==> src/rtl/shift_pkg.sv <==
// Shared types for the shift result stage: shift opcodes and the N/Z/C/V flag bundle.
// Latency: n/a (types and constants only).
// Backpressure: n/a.
package shift_pkg;

    typedef enum logic [1:0] {
        SRL = 2'b00,
        SRA = 2'b01,
        SLL = 2'b10,
        SLA = 2'b11
    } shift_op_e;

    typedef struct packed {
        logic n;
        logic z;
        logic c;
        logic v;
    } shift_flags_t;

    localparam int SKID_DEPTH = 2;

    function automatic logic is_right_shift(shift_op_e op);
        return (op == SRL) || (op == SRA);
    endfunction

endpackage

==> src/rtl/shift_flag_calc.sv <==
// Derives N/Z/C/V for one shift operation from its operands and the shifter's result.
// Latency: purely combinational.
// Backpressure: none; the caller decides when the flags are captured.
import shift_pkg::*;

module shift_flag_calc #(
    parameter int WIDTH = 8
) (
    input  shift_op_e          sel,
    input  logic [WIDTH-1:0]   a,
    input  logic [WIDTH-1:0]   shamt,
    input  logic [WIDTH-1:0]   data,
    output shift_flags_t       flags
);

    localparam logic [WIDTH-1:0] ONE      = WIDTH'(1);
    localparam logic [WIDTH-1:0] W_VEC    = WIDTH'(WIDTH);
    localparam logic [WIDTH-1:0] MAX_SPAN = WIDTH'(WIDTH - 1);

    logic [WIDTH-1:0] shamt_m1;
    logic [WIDTH-1:0] right_view;
    logic [WIDTH-1:0] left_view;
    logic [WIDTH-1:0] span;
    logic [WIDTH-1:0] sign_mask;
    logic [WIDTH-1:0] sign_diff;

    // The last bit shifted out sits at bit 0 (right) or the MSB (left) after s-1 steps.
    assign shamt_m1   = shamt - ONE;
    assign right_view = a >> shamt_m1;
    assign left_view  = a << shamt_m1;

    // Overflow looks at the sign bit plus the next min(s, WIDTH-1) bits below it.
    assign span      = (shamt > MAX_SPAN) ? MAX_SPAN : shamt;
    assign sign_mask = ~({WIDTH{1'b1}} >> (span + ONE));
    assign sign_diff = a ^ {WIDTH{a[WIDTH-1]}};

    always_comb begin
        flags   = '0;
        flags.n = data[WIDTH-1];
        flags.z = (data == '0);

        if (shamt == '0) begin
            flags.c = 1'b0;
        end else if (shamt <= W_VEC) begin
            flags.c = is_right_shift(sel) ? right_view[0] : left_view[WIDTH-1];
        end else begin
            flags.c = (sel == SRA) ? a[WIDTH-1] : 1'b0;
        end

        flags.v = (sel == SLA) && (|(sign_diff & sign_mask));
    end

endmodule

==> src/rtl/shift_flag_stage.sv <==
// Registers shift results with their flags into a 2-entry skid buffer for the next consumer.
// Latency: accepted at edge k, presented on result_o/flags_o after edge k; 1 transfer/cycle.
// Backpressure: ready_o drops only when both entries are held; head output holds while stalled.
import shift_pkg::*;

module shift_flag_stage #(
    parameter int WIDTH = 8,
    parameter int CNT_W = 16
) (
    input  logic               clk_i,
    input  logic               rst_i,
    input  logic               valid_i,
    output logic               ready_o,
    input  logic [1:0]         sel_i,
    input  logic [WIDTH-1:0]   A_i,
    input  logic [WIDTH-1:0]   shamt_i,
    input  logic [WIDTH-1:0]   data_i,
    output logic               valid_o,
    input  logic               ready_i,
    output logic [WIDTH-1:0]   result_o,
    output logic [3:0]         flags_o,
    output logic [CNT_W-1:0]   op_cnt_o
);

    localparam logic [CNT_W-1:0] CNT_MAX = {CNT_W{1'b1}};

    logic [1:0]        occ;
    logic              head;
    logic              tail;
    logic              push;
    logic              pop;
    shift_flags_t      cap_flags;
    logic [WIDTH-1:0]  res_mem [SKID_DEPTH];
    shift_flags_t      flg_mem [SKID_DEPTH];

    shift_flag_calc #(
        .WIDTH (WIDTH)
    ) u_calc (
        .sel   (shift_op_e'(sel_i)),
        .a     (A_i),
        .shamt (shamt_i),
        .data  (data_i),
        .flags (cap_flags)
    );

    assign ready_o  = (occ < 2'(SKID_DEPTH));
    assign valid_o  = (occ != 2'd0);
    assign push     = valid_i & ready_o;
    assign pop      = valid_o & ready_i;
    assign result_o = res_mem[head];
    assign flags_o  = flg_mem[head];

    // Entries are cleared on reset so the idle outputs read as zero.
    always_ff @(posedge clk_i) begin
        if (rst_i) begin
            occ  <= 2'd0;
            head <= 1'b0;
            tail <= 1'b0;
            for (int i = 0; i < SKID_DEPTH; i++) begin
                res_mem[i] <= '0;
                flg_mem[i] <= '0;
            end
        end else begin
            if (push) begin
                res_mem[tail] <= data_i;
                flg_mem[tail] <= cap_flags;
                tail          <= ~tail;
            end
            if (pop) begin
                head <= ~head;
            end
            case ({push, pop})
                2'b10:   occ <= occ + 2'd1;
                2'b01:   occ <= occ - 2'd1;
                default: occ <= occ;
            endcase
        end
    end

    always_ff @(posedge clk_i) begin
        if (rst_i) begin
            op_cnt_o <= '0;
        end else if (push && (op_cnt_o != CNT_MAX)) begin
            op_cnt_o <= op_cnt_o + CNT_W'(1);
        end
    end

endmodule

==> config.mk <==
export PLATFORM = ihp-sg13g2
export DESIGN_NAME = shift_flag_stage
export DESIGN_NICKNAME = d
export VERILOG_FILES = /design/src/rtl/shift_pkg.sv /design/src/rtl/shift_flag_calc.sv /design/src/rtl/shift_flag_stage.sv
export SDC_FILE = /design/constraint.sdc
export NUM_CORES = 1
export LEC_CHECK = 0
export ABC_AREA = 1
export BUFFER_PORTS_ARGS = -buffer_cell sg13g2_buf_2
export CAP_MARGIN = 25
export CORE_MARGIN = 18
export CORE_UTILIZATION = 56
export DETAILED_ROUTE_END_ITERATION = 6
export GPL_ROUTABILITY_DRIVEN = 0
export HOLD_SLACK_MARGIN = 0.05
export PLACE_DENSITY_LB_ADDON = 0.25
export SLEW_MARGIN = 40
export SYNTH_ARGS = -nofsm -noshare
export SYNTH_HDL_FRONTEND = slang
export SYNTH_SLANG_ARGS = --single-unit
==> constraint.sdc <==
create_clock -name clk_i -period 2.4 [get_ports clk_i]
set_input_delay 0 -clock clk_i [delete_from_list [all_inputs] [get_ports clk_i]]
set_output_delay 0 -clock clk_i [all_outputs]
set_load 0.02 [all_outputs]
==> out/metrics.yaml, run 1 <==
grt_setup_unrepaired: "false"
worst_pin_slew_ns: 0.255
grt_max_degree: 9
synth_seq_area_share_pct: 46.6
outcome: "completed"
hold_depth: 5
cts.sinks: 43
hold-path-endpoint: "flg_mem[1][1]"
seqPwrFrac_pct: 67.7
synth_top_area_share_pct: 46.6
critical_path_class: "reg2reg"
skew_ns: 0.00765
routed.top_layer: "Metal4"
switchingPower_w: 0.000275
switching_share_pct: 18.4
hpwl_um: 6970
min_period_over_period_pct: 70.4
maxSlewViolCount: 0
portBuffers: 59
diodes: 0
slew_headroom_pct: 89.8
track_usage_pct: 8.14
ioPinCount: 60
core_area_um2: 7760
yosysUniqueCellTypes: 27
num_tap_cells: 0
r2r_end: "op_cnt_o[12]"
detail-route-antenna-nets: 0
drv_fanout: 0
synth_top_cell_by_area: "dfrbpq_1"
fmax_ghz: 0.592
hold_violations: 0
wl_metal2_um: 4680
max-vdd-ir-drop_mv: 2.59
ys_warn_count: 1
clkTransAtPathRegs_ns: 0.05
power_leakage_nw: 155
dr.first_iter.drc_count: 132
htree_levels: 3
final_nets: 481
p_int_w: 0.00122
syn2layout_area_growth_pct: 26.5
pre_cts_slack_ns: 0.741
period_needed_ns: 1.69
synth_area_leaders: "dfrbpq_1 47%, nand2_1 13%, o21ai_1 5.8%"
cts-resized-gates: 0
grt_pass1_wl_um: 14400
arrival_ns: 1.79
numCtsBuffers: 9
required_ns: 2.50
synth_area_um2: 4530
reg2reg_from: "op_cnt_o[1]"
route.metal3.wl_um: 3860
wl_per_cell_um: 19.5
syn_inst: 325
setup_viol: 0
cp_max_fo: 7
combinationalPowerShare_pct: 11.8
reg2reg_slack_ns: 0.71
clock_power_share_pct: 20.5
cts_root_buf: "buf_4"
num_rows: 23
drc_errors: 0
antenna_found_initial: 0
clk-insertion-delay-late_ns: 0.22
vias: 2376
die-area_um2: 15800
timing.max_cap.violations: 0
cts_tree: "done"
ff2ff_path_depth: 17
wl_metal4_um: 316
gr-total-overflow: 0
cts_setup_buffers: 0
start_util_pct: 58.3
dr.pass1.iters: 4
avgViaCountPerCell: 5.23
cts_buffer_depth: 2
hold_start: "A_i[7]"
worst_slack_ns: 0.710
hold_path.class: "in2reg"
powerDensity_nw_per_um2: 261
die_h_um: 126
ys_seq_elements: 43
startpoint_type: "register"
die_w_um: 126
grt_pass1_vias: 2473
postSynthAreaPerCell_um2: 13.9
critPathCaptureType: "register"
wl_um: 8860
drive_gt1_share_pct: 18.7
tns_ns: 0
==> cell families (layout without fill, tap and decap cells) <==
kind of cell              Yosys count  in the layout  share of synthesized area (%)
xor gates and xnor gates            6              6                           1.92
other                               1             43                          0.160
and+or+nand+nor                   163            163                           29.6
AOI/OAI and AO/OA                  53             53                           11.0
buffers and inverters              49            136                           6.78
DFF                                43             43                           46.6
muxes                              10             10                           4.01
==> what timing repair did <==
action                                 CTS  global route
endpoints found under the hold margin   27             0
setup endpoints to repair                0             0
hold buffers                            13             0
==> cells in the final DEF (no fill, tap or decap) <==
cell           Yosys  layout
buf_1              6      10
a21oi_1           20      20
tiehi              1      43
inv_4              1       1
mux2_1            10      10
nand2_2            6       6
nand2b_1           1       1
nand4_1            7       7
dlygate4sd3_1      0      13
nor3_2             1       1
inv_2              1       1
a221oi_1           2       2
nor3_1             9       9
and2_1             1       1
nor2_1            27      27
nand3_1           17      17
dfrbpq_1          43      43
nand2_1           80      80
inv_1             38      43
a21o_1             2       2
o21ai_1           29      29
nor2b_2            4       4
xor2_1             2       2
nor2_2             4       4
nor2b_1            6       6
buf_4              2       9
xnor2_1            4       4
buf_2              1      59
==> worst max-delay path, stage by stage, from the launching register on <==
cell	delay, ns
dfrbpq_1	0.22
nand2_2	0.06
inv_2	0.04
nand2_2	0.05
nor2_2	0.06
nand2_2	0.06
nor2b_2	0.08
nand2_1	0.07
nor2b_2	0.08
nand2_2	0.08
nor2_2	0.08
nand3_1	0.21
nand2_2	0.11
inv_4	0.04
buf_1	0.14
nand4_1	0.08
nand2_1	0.06
nor2_1	0.07
==> worst max path at each step <==
stage / startpoint / endpoint / slack (ns)
after floorplan: op_cnt_o[1] / op_cnt_o[7] / 0.98
after global placement: op_cnt_o[0] / op_cnt_o[7] / 0.81
after detailed placement: op_cnt_o[0] / op_cnt_o[12] / 0.74
after CTS: op_cnt_o[0] / op_cnt_o[7] / 0.72
after global routing: op_cnt_o[0] / op_cnt_o[12] / 0.51
final: op_cnt_o[1] / op_cnt_o[12] / 0.71
==> power groups by stage <==
stage                     Sequential [W]  Combinational, W  Clock (W)
after global placement           0.00103          0.000159          0
final                            0.00101          0.000177   0.000307
after floorplan                  0.00102          0.000105          0
after CTS                        0.00101          0.000175   0.000316
after detailed placement         0.00103          0.000162          0
after global routing             0.00101          0.000197   0.000342
==> sequential cells by signal, indices dropped and copies added (netlist names), named ones only <==
signal / flops
res_mem: 14
occ: 2
head: 1
op_cnt_o: 16
tail: 1
flg_mem: 8
==> Yosys cell counts <==
| master | count |
|---|---|
| a21oi_1 | 20 |
| inv_2 | 1 |
| nor2_1 | 27 |
| and2_1 | 1 |
| nand2_2 | 6 |
| a21o_1 | 2 |
| buf_4 | 2 |
| buf_1 | 6 |
| nand3_1 | 17 |
| nor2b_1 | 6 |
| dfrbpq_1 | 43 |
| tiehi | 1 |
| nor3_1 | 9 |
| nand2b_1 | 1 |
| buf_2 | 1 |
| o21ai_1 | 29 |
| nand2_1 | 80 |
| nor2_2 | 4 |
| a221oi_1 | 2 |
| inv_1 | 38 |
| nor2b_2 | 4 |
| nor3_2 | 1 |
| xnor2_1 | 4 |
| nand4_1 | 7 |
| mux2_1 | 10 |
| xor2_1 | 2 |
| inv_4 | 1 |
==> routing by layer <==
metal	vias to the layer above	GRT usage, %
Metal3	52	12.3
Metal1	1293	-
Metal4	0	0
Metal2	1031	21.5
Metal5	-	0
==> area by class of cell <==
type,instances,area (µm²)
clock buffer,9,131
clock inverter,5,27.2
fill,375,2040
inverter,40,225
multi-input combinational,232,2100
sequential,43,2110
tie,43,312
timing repair buffer,82,820
==> metrics by stage <==
| step | utilization (%) | instances | hold WS [ns] | power (W) | instance area, µm² |
|---|---|---|---|---|---|
| 6_report | 73.8 | 454 | 0.0994 | 0.00150 | 5730 |
| 5_1_grt | 73.8 | 454 | 0.104 | 0.00155 | 5730 |
| 4_1_cts | 73.8 | 454 | 0.0920 | 0.00150 | 5730 |
| 3_5_place_dp | 69.0 | 427 | 0.168 | 0.00119 | 5360 |
| 3_3_place_gp | 69.0 | 427 | 0.168 | 0.00118 | 5360 |
| 2_1_floorplan | - | 367 | 0.0828 | 0.00113 | 4830 |
No activity file was read; power rests on OpenSTA's default activity.
==> run 2, diff against run 1 <==
Settings changed: CORE_UTILIZATION 56 to 50.
Clock period 2.4 ns to 1.4 ns, I/O delays scaled along.
==> run 2 against run 1 <==
  * Utilization is 4.9 points lower
  * Sequential share of layout area shrank 1.1 points
  * Routed wire length up 1.0%
  * Clock skew decreased by 0.0051 ns
  * First-iteration DRC count decreased by 21%
  * Worst setup slack got worse by 0.69 ns
  * Cell count increased by 4.2%
  * Highest routed layer unchanged
  * Power rose by 72%
==> out/metrics.yaml, run 2 (same netlist as run 1, synthesis figures left out) <==
num_tap_cells: 0
outcome: "completed"
hpwl_um: 6930
vias: 2391
final_nets: 500
critical_path_class: "reg2reg"
syn2layout_area_growth_pct: 30.6
drv_fanout: 0
gr-total-overflow: 0
core_area_um2: 8580
min_period_over_period_pct: 98.5
dp_cells: 437
reg.largest.list: "op_cnt_o x16, res_mem x14, flg_mem x8"
critical_path.cell_chain: "nand2_2, inv_2, nand2_2, nor2_2, nand2_2, nor2b_2, nand2_2, nor2b_2, nand2_2, nor2_2, nand3_1, nand2_2, inv_4, buf_8, nand2_2, nor2b_2, nor2_2, nor2b_2"
power_leakage_nw: 192
fin_cells: 473
mostFrequentLayoutCells: "79 x nand2_1, 62 x buf_2, 43 x inv_1, 43 x tiehi, 41 x dfrbpq_1"
arrival_ns: 1.49
setup_viol: 0
cpMostUsedCell: "nand2_2"
cts.sinks: 43
skew_ns: 0.00251
cts_root_buf: "buf_4"
wl_um: 8950
detail-route-antenna-nets: 0
diodes: 0
die-area_um2: 17200
startpoint_type: "register"
regMostFlops: "op_cnt_o"
antenna_found_initial: 0
max-vdd-ir-drop_mv: 6.66
start_util_pct: 52.7
whs_ns: 0.124
grt_setup_unrepaired: "true"
cts_buffer_depth: 2
critPathCaptureType: "register"
track_usage_pct: 7.01
clkTransAtPathRegs_ns: 0.04
nFillCells: 460
cp_slowest_cell: "dfrbpq_2"
grt_pass1_wl_um: 13900
drive_gt1_share_pct: 20.1
dr.pass1.iters: 4
maxSlewViolCount: 0
htree_levels: 3
required_ns: 1.51
cp_max_fo: 8
powerDensity_nw_per_um2: 435
clk-insertion-delay-late_ns: 0.22
dr.first_iter.drc_count: 104
slew_headroom_pct: 90.8
ioPinCount: 60
timing.max_cap.violations: 0
avgViaCountPerCell: 5.05
ff_latch_area_um2: 2110
fmax_ghz: 0.725
slowest_delay_ns: 0.20
hold_violations: 0
multiInputGateArea_um2: 2120
wl_per_cell_um: 18.9
drc_errors: 0
portBuffers: 59
hold_path.class: "in2reg"
numCtsBuffers: 9
final_common_cell: "nand2_1"
worst_pin_slew_ns: 0.231
tns_ns: 0
period_needed_ns: 1.38
num_rows: 24
grt_max_degree: 9
largest_reg_flops: 16
die_w_um: 131
cts_tree: "done"
grt_pass1_vias: 2477
die_h_um: 131
==> run 2: changes by cell type in the layout (fill, tap and decap cells not counted), moves of 2 or more <==
cell and change:
buf_1 +15, buf_2 +3, dfrbpq_1 -2, dfrbpq_2 +2
==> run 2: layout make-up <==
cell class	count	area share [%]
clock buffers	9	2.21
inverters	40	3.81
multi-input cells	232	36.0
repair buffers	101	16.6
clock inverters	5	0.461
tie cells	43	5.28
flip-flops and latches	43	35.7
==> run 2: stage by stage <==
stage	instance area [µm²]	setup slack, ns	power [W]	utilization, %
2_1_floorplan	4830	0.0206	0.00194	-
3_3_place_gp	5440	0.0508	0.00204	63.4
3_5_place_dp	5440	-0.00191	0.00204	63.4
4_1_cts	5810	0.00320	0.00258	67.8
5_1_grt	5910	-0.0938	0.00267	68.9
6_report	5910	0.0210	0.00257	68.9
==> run 2: worst paths after layout <==
check	from	to	slack [ns]	cells past startpoint
setup / recovery	op_cnt_o[1]	op_cnt_o[7]	0.02	18
hold / removal	A_i[7]	flg_mem[0][1]	0.12	5
setup reg to reg	op_cnt_o[1]	op_cnt_o[7]	0.02	18
hold reg to reg	res_mem[0][1]	res_mem[0][1]	0.29	2
==> run 2: critical path, delay by kind of cell (launching register included) <==
| family | cells | cell delay, ns |
|---|---|---|
| flops | 1 | 0.20 |
| buf+inv | 3 | 0.17 |
| simple gates | 15 | 0.90 |
==> run 2: report_power, final <==
group	total, W	switching, W	internal [W]
logic	0.000316	0.000177	0.000139
clock network	0.000518	0.000271	0.000247
registers	0.00174	0.0000179	0.00172
total	0.00257	0.000466	0.00211
==> run 2: layer usage <==
layer | vias to the layer above | track usage [%] | wire, µm | part of all wire (%)
Metal4 | 0 | 0 | 199 | 2.2
Metal3 | 31 | 11.6 | 4060 | 45
Metal1 | 1331 | - | - | -
Metal2 | 1029 | 17.1 | 4690 | 52
Metal5 | - | 0 | 0 | 0
==> run 2: repair_timing <==
| action | CTS | global route |
|---|---|---|
| resized for setup | 0 | 7 |
| endpoints found under the setup margin | 2 | 14 |
| setup buffers | 1 | 8 |
| hold buffers | 13 | 0 |
| hold endpoints to repair | 25 | 0 |
| pin swaps | 0 | 3 |
==> run 3, diff against run 2 <==
Settings changed: BUFFER_PORTS_ARGS -buffer_cell sg13g2_buf_2 to default, CORE_UTILIZATION 50 to 56, DONT_BUFFER_PORTS from default to 1.
==> run 3 against run 2 <==
  * Count of clock-buffer cells in the layout stayed put
  * Routed wire length decreased by 3.4%
  * Utilization rose by 2.1 points
  * Design area decreased by 6.8%
  * Register-to-register slack about the same
  * Fmax decreased by 0.10%
  * First-iteration DRC count grew 13%
  * Sequential power is essentially flat
  * Via count is 5.8% lower
  * Sequential share of layout area up 2.6 points
  * Critical path depth shrank 3
  * Global-route usage is 0.66 points higher
  * Largest power group unchanged
  * Highest routed layer unchanged
==> out/metrics.yaml, run 3 (same netlist as run 1, synthesis figures left out) <==
portBuffers: 0
placed_cell_area_um2: 4910
die_h_um: 126
powerDensity_nw_per_um2: 459
start_util_pct: 58.3
mostFrequentLayoutCells: "77 x nand2_1, 43 x tiehi, 42 x inv_1"
dr.pass1.iters: 4
htree_levels: 3
drv_fanout: 0
cts_tree: "done"
final_nets: 450
numCtsBuffers: 9
num_rows: 23
reg.largest.list: "op_cnt_o x16, res_mem x14, flg_mem x8"
antenna_found_initial: 0
core_area_um2: 7760
cts_root_buf: "buf_4"
cpMostUsedCell: "nand2_2"
reg2reg_slack_ns: 0.02
hold_violations: 0
vias: 2253
worst_pin_slew_ns: 0.282
hpwl_um: 6660
cp_slowest_cell: "dfrbpq_2"
ioPinCount: 60
clkTransAtPathRegs_ns: 0.04
grt_setup_unrepaired: "true"
critPathCaptureType: "register"
whs_ns: 0.0604
wl_um: 8650
nFillCells: 387
arrival_ns: 1.48
detail-route-antenna-nets: 0
maxSlewViolCount: 0
num_tap_cells: 0
startpoint_type: "register"
hold_path.class: "in2reg"
required_ns: 1.50
critical_path.cell_chain: "nand2_2, inv_2, nand2_2, nor2_2, nand2_2, nor2b_2, nand2_2, nor2b_2, nand2_2, nor2_2, nand3_1, buf_2, nand3_1, o21ai_1, a21oi_1"
track_usage_pct: 7.67
wl_per_cell_um: 20.4
path_delay_family: "simple AND/OR/NAND/NOR gates"
period_needed_ns: 1.38
grt_pass1_vias: 2267
avgViaCountPerCell: 5.33
fin_area_um2: 5510
die-area_um2: 15800
setup_viol: 0
die_w_um: 126
dp_cells: 380
largest_reg_flops: 16
grt_pass1_wl_um: 13500
skew_ns: 0.00242
worst-path-buf-inv: 2
diodes: 0
cts_buffer_depth: 2
dr.first_iter.drc_count: 117
outcome: "completed"
fmax_ghz: 0.724
critical_path_class: "reg2reg"
slowest_delay_ns: 0.19
power_leakage_nw: 167
drc_errors: 0
min_period_over_period_pct: 98.6
cts.sinks: 43
timing.max_cap.violations: 0
gr-total-overflow: 0
drive_gt1_share_pct: 10.9
slew_headroom_pct: 88.8
final_common_cell: "nand2_1"
grt_max_degree: 14
clk-insertion-delay-late_ns: 0.23
max-vdd-ir-drop_mv: 6.16
syn2layout_area_growth_pct: 21.7
cp_max_fo: 4
regMostFlops: "op_cnt_o"
fin_cells: 423
## run 3: cell types whose count changed in the layout (fill, tap and decap cells not counted), sizes merged
cell and change:
buf -54, dlygate4sd3 +4
## run 3: worst min-delay path: stages
cell,delay [ns]
nand2_1,0.04
nand3_1,0.04
nand2_1,0.07
nand2_1,0.05
nand2_1,0.05
## run 3: final timing paths
check | start | to | cells past startpoint
worst max-delay path | op_cnt_o[1] | op_cnt_o[10] | 15
worst min-delay path | sel_i[1] | flg_mem[0][1] | 5
worst max register to register | op_cnt_o[1] | op_cnt_o[10] | 15
worst min register to register | res_mem[1][4] | res_mem[1][4] | 2
## run 3: what timing repair did
item,CTS,global route
endpoints found under the hold margin,35,0
setup endpoints to repair,3,21
hold buffers,17,0
setup buffers,1,9
pin swaps,0,6
resized for setup,1,17
## run 3: per-stage QoR
step | worst slack (ns) | total power (W) | TNS (ns) | utilization [%]
after floorplan | 0.0206 | 0.00194 | 0 | -
after global placement | 0.0488 | 0.00197 | 0 | 63.3
after detailed placement | 0.00346 | 0.00198 | 0 | 63.3
after CTS | 0.00151 | 0.00253 | 0 | 69.0
after global routing | -0.0836 | 0.00262 | -0.633 | 70.9
final | 0.0196 | 0.00253 | 0 | 70.9
## run 3: layout make-up
cell class	instances	area, µm²	area share (%)
Multi-Input combinational cell	232	2170	39.4
Tie cell	43	312	5.67
Timing Repair Buffer	51	532	9.65
Clock inverter	5	27.2	0.494
Clock buffer	9	131	2.37
Sequential cell	43	2110	38.3
Inverter	40	227	4.12
## run 3: routing by layer
metal,part of all wire [%],track usage [%],routed length [µm],up-vias
Metal3,46,12.9,4010,25
Metal5,0,0,0,-
Metal4,1.5,0.182,128,0
Metal2,52,18.2,4510,994
Metal1,-,-,-,1234
## run 3: report_power, final
part           internal, W  switching, W
Clock             0.000247      0.000278
Sequential         0.00172     0.0000182
Combinational     0.000107      0.000156
Total              0.00207      0.000452
